<file path="src/rtl/shot_pkg.sv">
// Shared definitions for the projectile tracer.
// Contents:
//   state_e  - tracer FSM encoding (IDLE / FLY / DONE).
//   result_e - flight termination codes (NONE / HIT / TOP / WALL).
//              The collision/score logic reuses these codes.
package shot_pkg;

  typedef enum logic [1:0] {
    ST_IDLE = 2'd0,
    ST_FLY  = 2'd1,
    ST_DONE = 2'd2
  } state_e;

  typedef enum logic [1:0] {
    RES_NONE = 2'd0,
    RES_HIT  = 2'd1,
    RES_TOP  = 2'd2,
    RES_WALL = 2'd3
  } result_e;

endpackage

</file>
<file path="src/rtl/shot_step.sv">
// Combinational single-step projectile kinematics.
// Computes the candidate next position from the current position and the
// latched aim vector, using 7-bit signed arithmetic so that under- and
// overflow of the 5-bit playfield can be detected.
// Configuration macro: SHOT_BOUNCE_EN (reflect at the side walls).
// Ports:
//   x_i, y_i     - current projectile column / row
//   run_i        - x step magnitude
//   rise_i       - y step
//   dir_i        - 1: x increases, 0: x decreases
//   nx_o         - next column (post-bounce when SHOT_BOUNCE_EN is defined)
//   ny_o         - next row
//   wall_o       - raw next column lies outside 0..X_MAX
//   top_o        - next row exceeds Y_MAX
//   dir_o        - next direction (inverted on a bounce)
module shot_step
  import shot_pkg::*;
#(
  parameter int X_MAX = 31,
  parameter int Y_MAX = 31
) (
  input  logic [4:0] x_i,
  input  logic [4:0] y_i,
  input  logic [4:0] run_i,
  input  logic [4:0] rise_i,
  input  logic       dir_i,
  output logic [4:0] nx_o,
  output logic [4:0] ny_o,
  output logic       wall_o,
  output logic       top_o,
  output logic       dir_o
);

  localparam logic signed [6:0] XMAX_S = 7'(X_MAX);
  localparam logic signed [6:0] YMAX_S = 7'(Y_MAX);

  logic signed [6:0] xs, ys, rs, es;
  logic signed [6:0] nx7, ny7;
`ifdef SHOT_BOUNCE_EN
  logic signed [6:0] refl;
`endif

  always_comb begin
    xs     = {2'b00, x_i};
    ys     = {2'b00, y_i};
    rs     = {2'b00, run_i};
    es     = {2'b00, rise_i};
    nx7    = dir_i ? (xs + rs) : (xs - rs);
    ny7    = ys + es;
    wall_o = (nx7 < 7'sd0) || (nx7 > XMAX_S);
    top_o  = (ny7 > YMAX_S);
    ny_o   = ny7[4:0];
`ifdef SHOT_BOUNCE_EN
    // Mirror about the violated wall, then clamp in case a large run
    // overshoots the opposite side as well.
    if (nx7 < 7'sd0) begin
      refl = -nx7;
    end else if (nx7 > XMAX_S) begin
      refl = XMAX_S + XMAX_S - nx7;
    end else begin
      refl = nx7;
    end
    if (refl < 7'sd0) begin
      refl = 7'sd0;
    end else if (refl > XMAX_S) begin
      refl = XMAX_S;
    end
    nx_o  = refl[4:0];
    dir_o = wall_o ? ~dir_i : dir_i;
`else
    nx_o  = nx7[4:0];
    dir_o = dir_i;
`endif
  end

endmodule

</file>
<file path="src/rtl/shot_tracer.sv">
// Projectile tracer: latches an aim vector on fire and advances a projectile
// across the playfield one step per game tick, reporting live coordinates
// and a registered termination result.
// Configuration macro: SHOT_BOUNCE_EN (side walls reflect instead of ending
// the flight; WALL is then never reported).
// Ports:
//   clk, reset_n         - clock, asynchronous active-low reset
//   fire                 - launch request (IDLE only)
//   tick                 - game-step strobe (FLY only)
//   hit                  - collision flag (FLY only, beats tick)
//   x_pos, run, rise, dir - aim vector, latched at launch
//   shot_x, shot_y       - projectile position
//   active / ready / done - FLY / IDLE / DONE state decode
//   result               - termination cause, held until next launch
module shot_tracer
  import shot_pkg::*;
#(
  parameter int X_MAX = 31,
  parameter int Y_MAX = 31
) (
  input  logic       clk,
  input  logic       reset_n,
  input  logic       fire,
  input  logic       tick,
  input  logic       hit,
  input  logic [4:0] x_pos,
  input  logic [4:0] run,
  input  logic [4:0] rise,
  input  logic       dir,
  output logic [4:0] shot_x,
  output logic [4:0] shot_y,
  output logic       active,
  output logic       ready,
  output logic       done,
  output logic [1:0] result
);

  state_e     state_q, state_d;
  logic [4:0] x_q, x_d;
  logic [4:0] y_q, y_d;
  logic [4:0] run_q, run_d;
  logic [4:0] rise_q, rise_d;
  logic       dir_q, dir_d;
  result_e    res_q, res_d;

  logic [4:0] step_nx, step_ny;
  logic       step_wall, step_top, step_dir;

  shot_step #(
    .X_MAX(X_MAX),
    .Y_MAX(Y_MAX)
  ) u_step (
    .x_i   (x_q),
    .y_i   (y_q),
    .run_i (run_q),
    .rise_i(rise_q),
    .dir_i (dir_q),
    .nx_o  (step_nx),
    .ny_o  (step_ny),
    .wall_o(step_wall),
    .top_o (step_top),
    .dir_o (step_dir)
  );

  always_comb begin
    state_d = state_q;
    x_d     = x_q;
    y_d     = y_q;
    run_d   = run_q;
    rise_d  = rise_q;
    dir_d   = dir_q;
    res_d   = res_q;
    unique case (state_q)
      ST_IDLE: begin
        if (fire) begin
          run_d   = run;
          // Zero rise would never reach the top row; force progress.
          rise_d  = (rise == 5'd0) ? 5'd1 : rise;
          dir_d   = dir;
          x_d     = x_pos;
          y_d     = '0;
          res_d   = RES_NONE;
          state_d = ST_FLY;
        end
      end
      ST_FLY: begin
        if (hit) begin
          res_d   = RES_HIT;
          state_d = ST_DONE;
        end else if (tick) begin
          if (step_top) begin
            res_d   = RES_TOP;
            state_d = ST_DONE;
`ifndef SHOT_BOUNCE_EN
          end else if (step_wall) begin
            res_d   = RES_WALL;
            state_d = ST_DONE;
`endif
          end else begin
            x_d   = step_nx;
            y_d   = step_ny;
            dir_d = step_dir;
          end
        end
      end
      ST_DONE: state_d = ST_IDLE;
      default: state_d = ST_IDLE;
    endcase
  end

  always_ff @(posedge clk or negedge reset_n) begin
    if (!reset_n) begin
      state_q <= ST_IDLE;
      x_q     <= '0;
      y_q     <= '0;
      run_q   <= '0;
      rise_q  <= '0;
      dir_q   <= 1'b0;
      res_q   <= RES_NONE;
    end else begin
      state_q <= state_d;
      x_q     <= x_d;
      y_q     <= y_d;
      run_q   <= run_d;
      rise_q  <= rise_d;
      dir_q   <= dir_d;
      res_q   <= res_d;
    end
  end

  assign shot_x = x_q;
  assign shot_y = y_q;
  assign result = res_q;
  assign active = (state_q == ST_FLY);
  assign ready  = (state_q == ST_IDLE);
  assign done   = (state_q == ST_DONE);

endmodule

</file>
<file path="config.mk">
export PLATFORM = ihp-sg13g2
export DESIGN_NAME = shot_tracer
export DESIGN_NICKNAME = d
export VERILOG_FILES = /design/src/rtl/shot_pkg.sv /design/src/rtl/shot_step.sv /design/src/rtl/shot_tracer.sv
export SDC_FILE = /design/constraint.sdc
export NUM_CORES = 1
export LEC_CHECK = 0
export ABC_AREA = 1
export CAP_MARGIN = 5
export CORE_MARGIN = 17
export CORE_UTILIZATION = 29
export DETAILED_ROUTE_END_ITERATION = 10
export DONT_BUFFER_PORTS = 1
export GPL_TIMING_DRIVEN = 0
export PLACE_DENSITY_LB_ADDON = 0.08
export SYNTH_ARGS = -nofsm -noshare
export SYNTH_HDL_FRONTEND = slang
export SYNTH_SLANG_ARGS = --single-unit
</file>
<file path="constraint.sdc">
create_clock -name clk -period 1.4 [get_ports clk]
set_input_delay 0.14 -clock clk [delete_from_list [all_inputs] [get_ports clk]]
set_output_delay 0.14 -clock clk [all_outputs]
set_load 0.02 [all_outputs]
</file>
==> impl_metrics.tcl, run 1 <==
set metrics [dict create \
    cp_data_required_time_ps 1470 \
    fin_tns_setup_ps -996 \
    synth_cell_types 26 \
    vias_per_cell 5.59 \
    status "finished, violations left" \
    ys_ff_latch 25 \
    n_fill_cell 613 \
    yosys_warnings 1 \
    fin_skew_ps 2.46 \
    htree_levels 2 \
    start_util_pct 30.4 \
    seqCellArea_um2 1240 \
    yosys-top-cells-count "43 x nand2_1, 25 x dfrbpq_1, 23 x o21ai_1, 21 x inv_1, 14 x nand2_2" \
    yosysTopAreaCellShare_pct 43.8 \
    dr.pass1.iters 4 \
    worstPathArrival_ps 1600 \
    dp.cells 205 \
    drc 0 \
    worst_pin_slew_ps 285 \
    slew_violations 0 \
    grt_pass1_vias 1432 \
    synth_area_leader_cell "dfrbpq_1" \
    rsz0062_at_grt "true" \
    clk_latency_ps 200 \
    die_area_um2 17500 \
    port_buffers 0 \
    nWellTaps 0 \
    synth_nets 221 \
    dpl.hpwl_um 4280 \
    min_period_over_period_pct 109 \
    worst_slack_ps -129 \
    setup_viol 10 \
    post-route-util_pct 36.9 \
    criticalPathCategory "reg2reg" \
    hold_viol 0 \
    final_nets 272 \
    vias 1409 \
    fin_cells 252 \
    row_count 25 \
    syn_inst 200 \
    syn2layout_area_growth_pct 21.4 \
    cts_root_buf "buf_4" \
    cts_tree "done" \
    gp_congestion 0.484 \
    track_usage_pct 5.20 \
    multi_input_area_um2 1440 \
    drv_fanout 0 \
    fp.dieH_um 132 \
    yosysSeqAreaShare_pct 43.8 \
    coreArea_um2 9210 \
    drt_iter0_drc 105 \
    antenna_found_initial 0 \
    cts.sinks 25 \
    critPathMaxFanout 8 \
    cts.clk_slew.worst_paths_ps 50 \
    hold_class "in2async" \
    relSlewSlack_pct 88.6 \
    wl_metal3_um 2700 \
    critPathLaunchType "register" \
    synth.most_common_cell "nand2_1" \
    synth_area_um2 2800 \
    wl_um 6340 \
    grt_pass1_wl_um 9680 \
    cap_violations 0 \
    ant_nets 0 \
    min_period_ps 1530 \
    ys.flop_type "dfrbpq_1" \
    timing.fmax_mhz 654 \
    ys_top_cells_by_area "dfrbpq_1 44%, nand2_1 11%, o21ai_1 7.5%" \
    avgSynthCellArea_um2 14.0 \
    die_x_um 132 \
    drt-metal2-wl_um 3470 \
    metal4_length_um 171 \
    ios 36 \
    drive_above_1_share_pct 20.2 \
    antenna_cells 0 \
    grt-ovfl-total 0 \
    highest_layer "Metal4" \
    violations "setup timing" \
    grt_max_degree 26 \
    drt-wirelength-per-cell_um 25.2 \
    numCtsBuffers 5 \
    endpoint_kind "register" \
    worst_hold_slack_ps 35.3 \
    cts_buffer_depth 2 \
]
==> registers in the layout (all words and copies together), names as in the netlist <==
name,count
shot_y,5
dir_q,1
rise_q,5
run_q,5
state_q,2
result,2
shot_x,5
==> per-layer routing <==
layer,up-vias,track usage [%]
Metal5,-,0
Metal4,0,0.377
Metal3,20,8.20
Metal2,612,12.8
Metal1,777,-
==> kinds of logic after synthesis <==
group,Yosys count,synth area share (%)
DFF,25,43.8
buffers and inverters,26,6.36
muxes,6,3.89
AOI/OAI and AO/OA,40,13.5
xor gates and xnor gates,6,3.11
and+or+nand+nor,97,29.3
==> worst max-delay path, stage by stage, from the launching register on <==
cell      delay [ps]
dfrbpq_2         250
xnor2_1          120
nand2_2           90
nand2_2           50
nand2_2           50
nand2_2           40
nand2_2           40
nand2_2           40
nand2_2           50
nand2_2           40
nand3_1           90
buf_2            100
nand2_2           40
nand2_2           70
buf_8            100
buf_16            70
buf_16            70
o21ai_1           80
==> cells in the final DEF (no fill, tap or decap), types with 2 or more instances in the layout <==
master and count:
a21oi_1 11, inv_2 2, xor2_1 3, buf_8 2, and2_1 2, nand2_1 37, nor2_2 4, buf_16 3
dfrbpq_1 19, nand3_1 11, xnor2_1 3, dfrbpq_2 6, buf_1 38, a21oi_2 2, nand4_1 3, nand2b_1 6
inv_1 23, mux2_1 6, buf_2 3, nor2b_1 2, nor2_1 9, buf_4 6, nand2_2 20, o21ai_1 23
a22oi_1 3
==> per-stage QoR <==
step | setup slack, ps | cell area (um^2)
after floorplan | 68.9 | 2800
after global placement | -245 | 2800
after detailed placement | -494 | 2830
after CTS | -109 | 3340
after global routing | -250 | 3390
final | -129 | 3390
==> what timing repair did <==
item	4_1_cts	5_1_grt
resized for setup	25	9
hold buffers	0	0
pin swaps	20	16
setup buffers	44	13
setup endpoints to repair	21	17
==> worst paths after layout <==
| check | depth (start not counted) | endpoint | start | slack (ps) |
|---|---|---|---|---|
| min in group clk | 2 | rise_q[4] | rise[4] | 40 |
| min reg2reg | 2 | rise_q[4] | rise_q[4] | 320 |
| min | 0 | rise_q[4] | reset_n | 40 |
| max | 17 | shot_x[1] | shot_x[1] | -130 |
| max in group asynchronous | 0 | shot_x[3] | reset_n | 1340 |
| max reg2reg | 17 | shot_x[1] | shot_x[1] | -130 |
==> layout make-up <==
class,instances,area share (%)
Clock buffer,5,2.14
Buffer,3,1.98
Inverter,23,3.96
Multi-Input combinational cell,149,42.3
Sequential cell,25,36.4
Timing Repair Buffer,44,12.8
Clock inverter,3,0.481
Power of run 1 is not shown: default switching activity piles up to over one toggle a cycle in this logic, so the estimate is an artifact.
==> run 2, diff against run 1 <==
==> constraint.sdc (replaced) <==
create_clock -name clk -period 1.55 [get_ports clk]
set_input_delay 0.155 -clock clk [delete_from_list [all_inputs] [get_ports clk]]
set_output_delay 0.155 -clock clk [all_outputs]
set_load 0.02 [all_outputs]
==> run 2 against run 1 <==
Net effect: the flow now finishes without violations; wire length shrank 1.0%; non-clock buffer count fell by 4; via count fell by 0.78%; first-iteration DRC count fell by 30%; largest cell class unchanged; highest routed layer unchanged.
==> impl_metrics.tcl, run 2 (synthesis results as in run 1) <==
set metrics [dict create \
    hold_class "in2async" \
    final_common_cell "nand2_1" \
    worstPathArrival_ps 1540 \
    wl_metal3_um 2650 \
    seqCellArea_um2 1240 \
    die_x_um 132 \
    worst_pin_slew_ps 310 \
    setup_viol 0 \
    vias_per_cell 5.64 \
    grt_pass1_vias 1410 \
    cap_violations 0 \
    multi_input_area_um2 1420 \
    criticalPathCategory "reg2reg" \
    layout_common_cells "39 x nand2_1, 36 x buf_1, 23 x inv_1, 23 x o21ai_1, 19 x dfrbpq_1" \
    rsz0062_at_grt "true" \
    ctsHoldBuffers 0 \
    cts.sinks 25 \
    timing.fmax_mhz 684 \
    endpoint_kind "register" \
    rr_startpoint "shot_x[1]" \
    cts_tree "done" \
    nWellTaps 0 \
    start_util_pct 30.4 \
    numCtsBuffers 5 \
    final_nets 268 \
    clk_latency_ps 200 \
    ios 36 \
    min_period_ps 1460 \
    gp_congestion 0.484 \
    postPlaceCellArea_um2 2830 \
    cp_data_required_time_ps 1620 \
    cts_root_buf "buf_4" \
    cts.clk_slew.worst_paths_ps 50 \
    relSlewSlack_pct 87.6 \
    r2r_end "shot_y[0]" \
    die_area_um2 17500 \
    status "finished clean" \
    coreArea_um2 9210 \
    n_fill_cell 617 \
    syn2layout_area_growth_pct 16.5 \
    grt_pass1_wl_um 9550 \
    slew_violations 0 \
    drt-wirelength-per-cell_um 25.3 \
    hold_viol 0 \
    cts_buffer_depth 2 \
    fp.dieH_um 132 \
    antenna_cells 0 \
    row_count 25 \
    drv_fanout 0 \
    antenna_found_initial 0 \
    worst_hold_slack_ps 50.2 \
    grt_max_degree 26 \
    wl_um 6280 \
    drt-metal2-wl_um 3460 \
    drive_above_1_share_pct 18.5 \
    dpl.hpwl_um 4280 \
    worstRegToRegCells 16 \
    grt-ovfl-total 0 \
    critPathMaxFanout 8 \
    drt_iter0_drc 73 \
    port_buffers 0 \
    vias 1398 \
    dr.pass1.iters 4 \
    post-route-util_pct 35.4 \
    critPathLaunchType "register" \
    ant_nets 0 \
    min_period_over_period_pct 94.4 \
    metal4_length_um 162 \
    track_usage_pct 5.13 \
    drc 0 \
    fin_skew_ps 1.47 \
    r2r_setup_slack_ps 90 \
    htree_levels 2 \
    design_area_um2 3260 \
]
==> run 2: per-layer routing <==
layer,vias up,part of all wire [%],GRT usage (%)
Metal5,-,0,0
Metal1,765,-,-
Metal3,25,42,8.10
Metal2,608,55,12.7
Metal4,0,2.6,0.323
==> run 2: area by class of cell <==
class                   instances  area share, %
plain buffers                   3           1.39
clock buffers                   5           2.23
clock inverters                 3          0.501
inverters                      23           4.12
multi-input cells             149           43.7
flip-flops and latches         25           37.9
repair buffers                 40           10.1
==> run 2: critical path: stages, from the launching register on <==
cell and delay [ps]:
dfrbpq_2 250, xnor2_1 120, nand2_2 90, nand2_2 50
nand2_2 50, nand2_2 40, nand2_2 40, nand2_2 40
nand2_2 50, nand2_2 40, nand3_1 110, nand2_2 60
nand2_2 70, buf_8 90, buf_8 70, buf_8 80
o21ai_1 80
==> run 2: through the flow <==
| step | setup slack (ps) | setup TNS (ps) | instances |
|---|---|---|---|
| detailed placement | -344 | -3310 | 205 |
| global placement | -94.8 | -556 | 200 |
| CTS | -15.0 | -15.0 | 248 |
| floorplan | 219 | 0 | 200 |
| global route | -26.1 | -87.3 | 248 |
| finish | 86.9 | 0 | 248 |
==> run 2: what timing repair did <==
item,in CTS,in global routing
gates resized for setup,15,9
pin swaps,10,18
setup buffers,37,11
setup endpoints to repair,14,12
==> run 2: how the worst max path moves through the flow <==
stage,slack [ps],cells after the start,startpoint,to
5_1_grt,-30,15,shot_y[0],shot_x[1]
3_5_place_dp,-340,15,shot_y[0],shot_x[1]
3_3_place_gp,-90,6,state_q[0],rise_q[4]
2_1_floorplan,220,14,shot_x[1],shot_x[0]
4_1_cts,-20,18,shot_x[1],shot_x[1]
6_report,90,16,shot_x[1],shot_y[0]
Power of run 2 is left out for the same reason.
==> run 3, diff against run 2 <==
--- a/config.mk
+++ b/config.mk
@@ -8,11 +8,13 @@
 export ABC_AREA = 1
 export CAP_MARGIN = 5
 export CORE_MARGIN = 17
-export CORE_UTILIZATION = 29
+export CORE_UTILIZATION = 40
+export CTS_CLUSTER_SIZE = 4
 export DETAILED_ROUTE_END_ITERATION = 10
 export DONT_BUFFER_PORTS = 1
 export GPL_TIMING_DRIVEN = 0
 export PLACE_DENSITY_LB_ADDON = 0.08
 export SYNTH_ARGS = -nofsm -noshare
 export SYNTH_HDL_FRONTEND = slang
+export SYNTH_HIERARCHICAL = 1
 export SYNTH_SLANG_ARGS = --single-unit
==> run 3 against run 2 <==
Net effect: first-iteration DRC count unchanged; the flow now finishes with violations (setup timing); area after synthesis is 2.8% higher; global-route usage rose by 0.66 points; core utilization increased by 15 points; die area is 19% lower; final cell count is 1.2% lower; wire length is 8.2% lower; clock-buffer cell count unchanged; design area increased by 4.1%; register-to-register slack worse by 140 ps; synthesized cell count is 2.0% higher; worst setup slack got worse by 140 ps.
==> impl_metrics.tcl, run 3 <==
set metrics [dict create \
    die_x_um 119 \
    cts.sinks 25 \
    grt_pass1_wl_um 9030 \
    synth_cell_types 22 \
    grt_max_degree 26 \
    synth_area_leader_cell "dfrbpq_1" \
    place_ws_ps -230 \
    row_count 21 \
    cts_tree "done" \
    critPathLaunchType "register" \
    min_period_over_period_pct 103 \
    yosys-top-cells-count "62 x nand2_1, 25 x dfrbpq_1, 17 x nand3_1, 14 x inv_1, 10 x xor2_1" \
    cts.clk_slew.worst_paths_ps 50 \
    avgSynthCellArea_um2 14.1 \
    slowest_stage "dfrbpq_2" \
    drc 0 \
    ys_ff_latch 25 \
    cp_data_required_time_ps 1640 \
    criticalPathCategory "reg2reg" \
    nWellTaps 0 \
    grt-ovfl-total 0 \
    die_area_um2 14100 \
    synth_nets 225 \
    antenna_cells 0 \
    min_period_ps 1600 \
    numCtsBuffers 5 \
    antenna_found_initial 0 \
    relSlewSlack_pct 88.4 \
    ys.flop_type "dfrbpq_1" \
    drive_above_1_share_pct 22.0 \
    endpoint_kind "register" \
    final_common_cell "nand2_1" \
    start_util_pct 42.9 \
    violations "setup timing" \
    cap_violations 0 \
    worstPathCellList "xor2_1, buf_1, buf_1, buf_1, buf_1, buf_1, buf_1, buf_1, buf_1, buf_1, buf_1, xnor2_1, nor2b_1, nand3_1, nand2_2" \
    dr.pass1.iters 4 \
    cp_slowest_stage_delay_ps 250 \
    gp_congestion 0.477 \
    dpl.hpwl_um 4100 \
    vias_per_cell 5.67 \
    yosys_warnings 4 \
    fp.dieH_um 119 \
    worst_pin_slew_ps 291 \
    cp-startpoint "shot_y[1]" \
    fin_skew_ps 3.35 \
    multi_input_area_um2 1570 \
    cpMostUsedCell "buf_1" \
    synth_area_um2 2870 \
    hold_class "in2async" \
    worstPathArrival_ps 1690 \
    drt-wirelength-per-cell_um 23.5 \
    ant_nets 0 \
    ios 36 \
    final_nets 265 \
    synth.most_common_cell "nand2_1" \
    wl_um 5760 \
    status "finished, violations left" \
    yosysSeqAreaShare_pct 42.6 \
    htree_levels 2 \
    coreArea_um2 6710 \
    syn_inst 204 \
    port_buffers 0 \
    rsz0062_at_grt "true" \
    setup_viol 1 \
    drt_iter0_drc 73 \
    layout_common_cells "42 x nand2_1, 32 x buf_1, 28 x nand2_2" \
    critPathMaxFanout 4 \
    vias 1390 \
    cts_buffer_depth 2 \
    drv_fanout 0 \
    ys_top_cells_by_area "dfrbpq_1 43%, nand2_1 16%, mux2_1 5.7%" \
    track_usage_pct 5.78 \
    rr_startpoint "shot_y[1]" \
    n_fill_cell 398 \
    seqCellArea_um2 1230 \
    ctsHoldBuffers 0 \
    syn2layout_area_growth_pct 18.0 \
    timing.fmax_mhz 624 \
    worst_slack_ps -53.4 \
    hold_viol 0 \
    cts_root_buf "buf_4" \
    grt_pass1_vias 1394 \
    slew_violations 0 \
    clk_latency_ps 200 \
    yosysTopAreaCellShare_pct 42.6 \
]
run 3: critical path: cells and delay by family (launching register included):
kind / cells / cell delay [ps]
xor+xnor: 2 / 230
buf+inv: 10 / 720
flops: 1 / 250
simple gates: 3 / 300
run 3: path summary, 6_finish.rpt:
| kind | endpoint | slack [ps] | cells past startpoint |
|---|---|---|---|
| setup / recovery | shot_y[1] | -50 | 15 |
| hold / removal | rise_q[3] | 50 | 0 |
| setup reg to reg | shot_y[1] | -50 | 15 |
| hold reg to reg | rise_q[0] | 330 | 2 |
| max in group asynchronous | run_q[3] | 1480 | 0 |
| min in group clk | rise_q[1] | 80 | 1 |
run 3: layer usage:
layer   routed length (um)  track usage [%]  up-vias
Metal2                3310             14.6      621
Metal5                   0                0        -
Metal4                  89                0        0
Metal1                   -                -      749
Metal3                2360             9.18       20
run 3: logic make-up (layout without fill, tap and decap cells):
kind of cell           after synthesis  after routing  share of synthesized area [%]
buffers and inverters               22             63                           5.74
XOR/XNOR                            15             15                           7.58
AO/OA/AOI/OAI                       17             17                           5.56
multiplexers                         9              9                           5.68
AND/OR/NAND/NOR                    116            116                           32.8
flip-flops                          25             25                           42.6
run 3: cell type report:
cell class	instances	area share (%)
Buffer	6	2.73
Clock buffer	5	2.14
Clock inverter	3	0.482
Inverter	16	2.73
Multi-Input combinational cell	157	46.2
Sequential cell	25	36.4
Timing Repair Buffer	33	9.31
run 3: per-stage QoR:
stage	TNS [ps]	area, um^2	hold WS [ps]	instances	util [%]
after floorplan	0	2870	252	204	-
after global placement	-103	2870	263	204	42.9
after detailed placement	-1810	2920	264	210	43.5
after CTS	0	3140	51.9	230	46.8
after global routing	-1230	3390	34.3	245	50.6
final	-53.4	3390	48.9	245	50.6
run 3: repair_timing:
action                                  in CTS  in global routing
hold endpoints to repair                     0                  0
pin swaps                                    6                 10
endpoints found under the setup margin      10                 13
resized for setup                           12                 27
setup buffers                               12                 16
Power of run 3 is left out for the same reason.
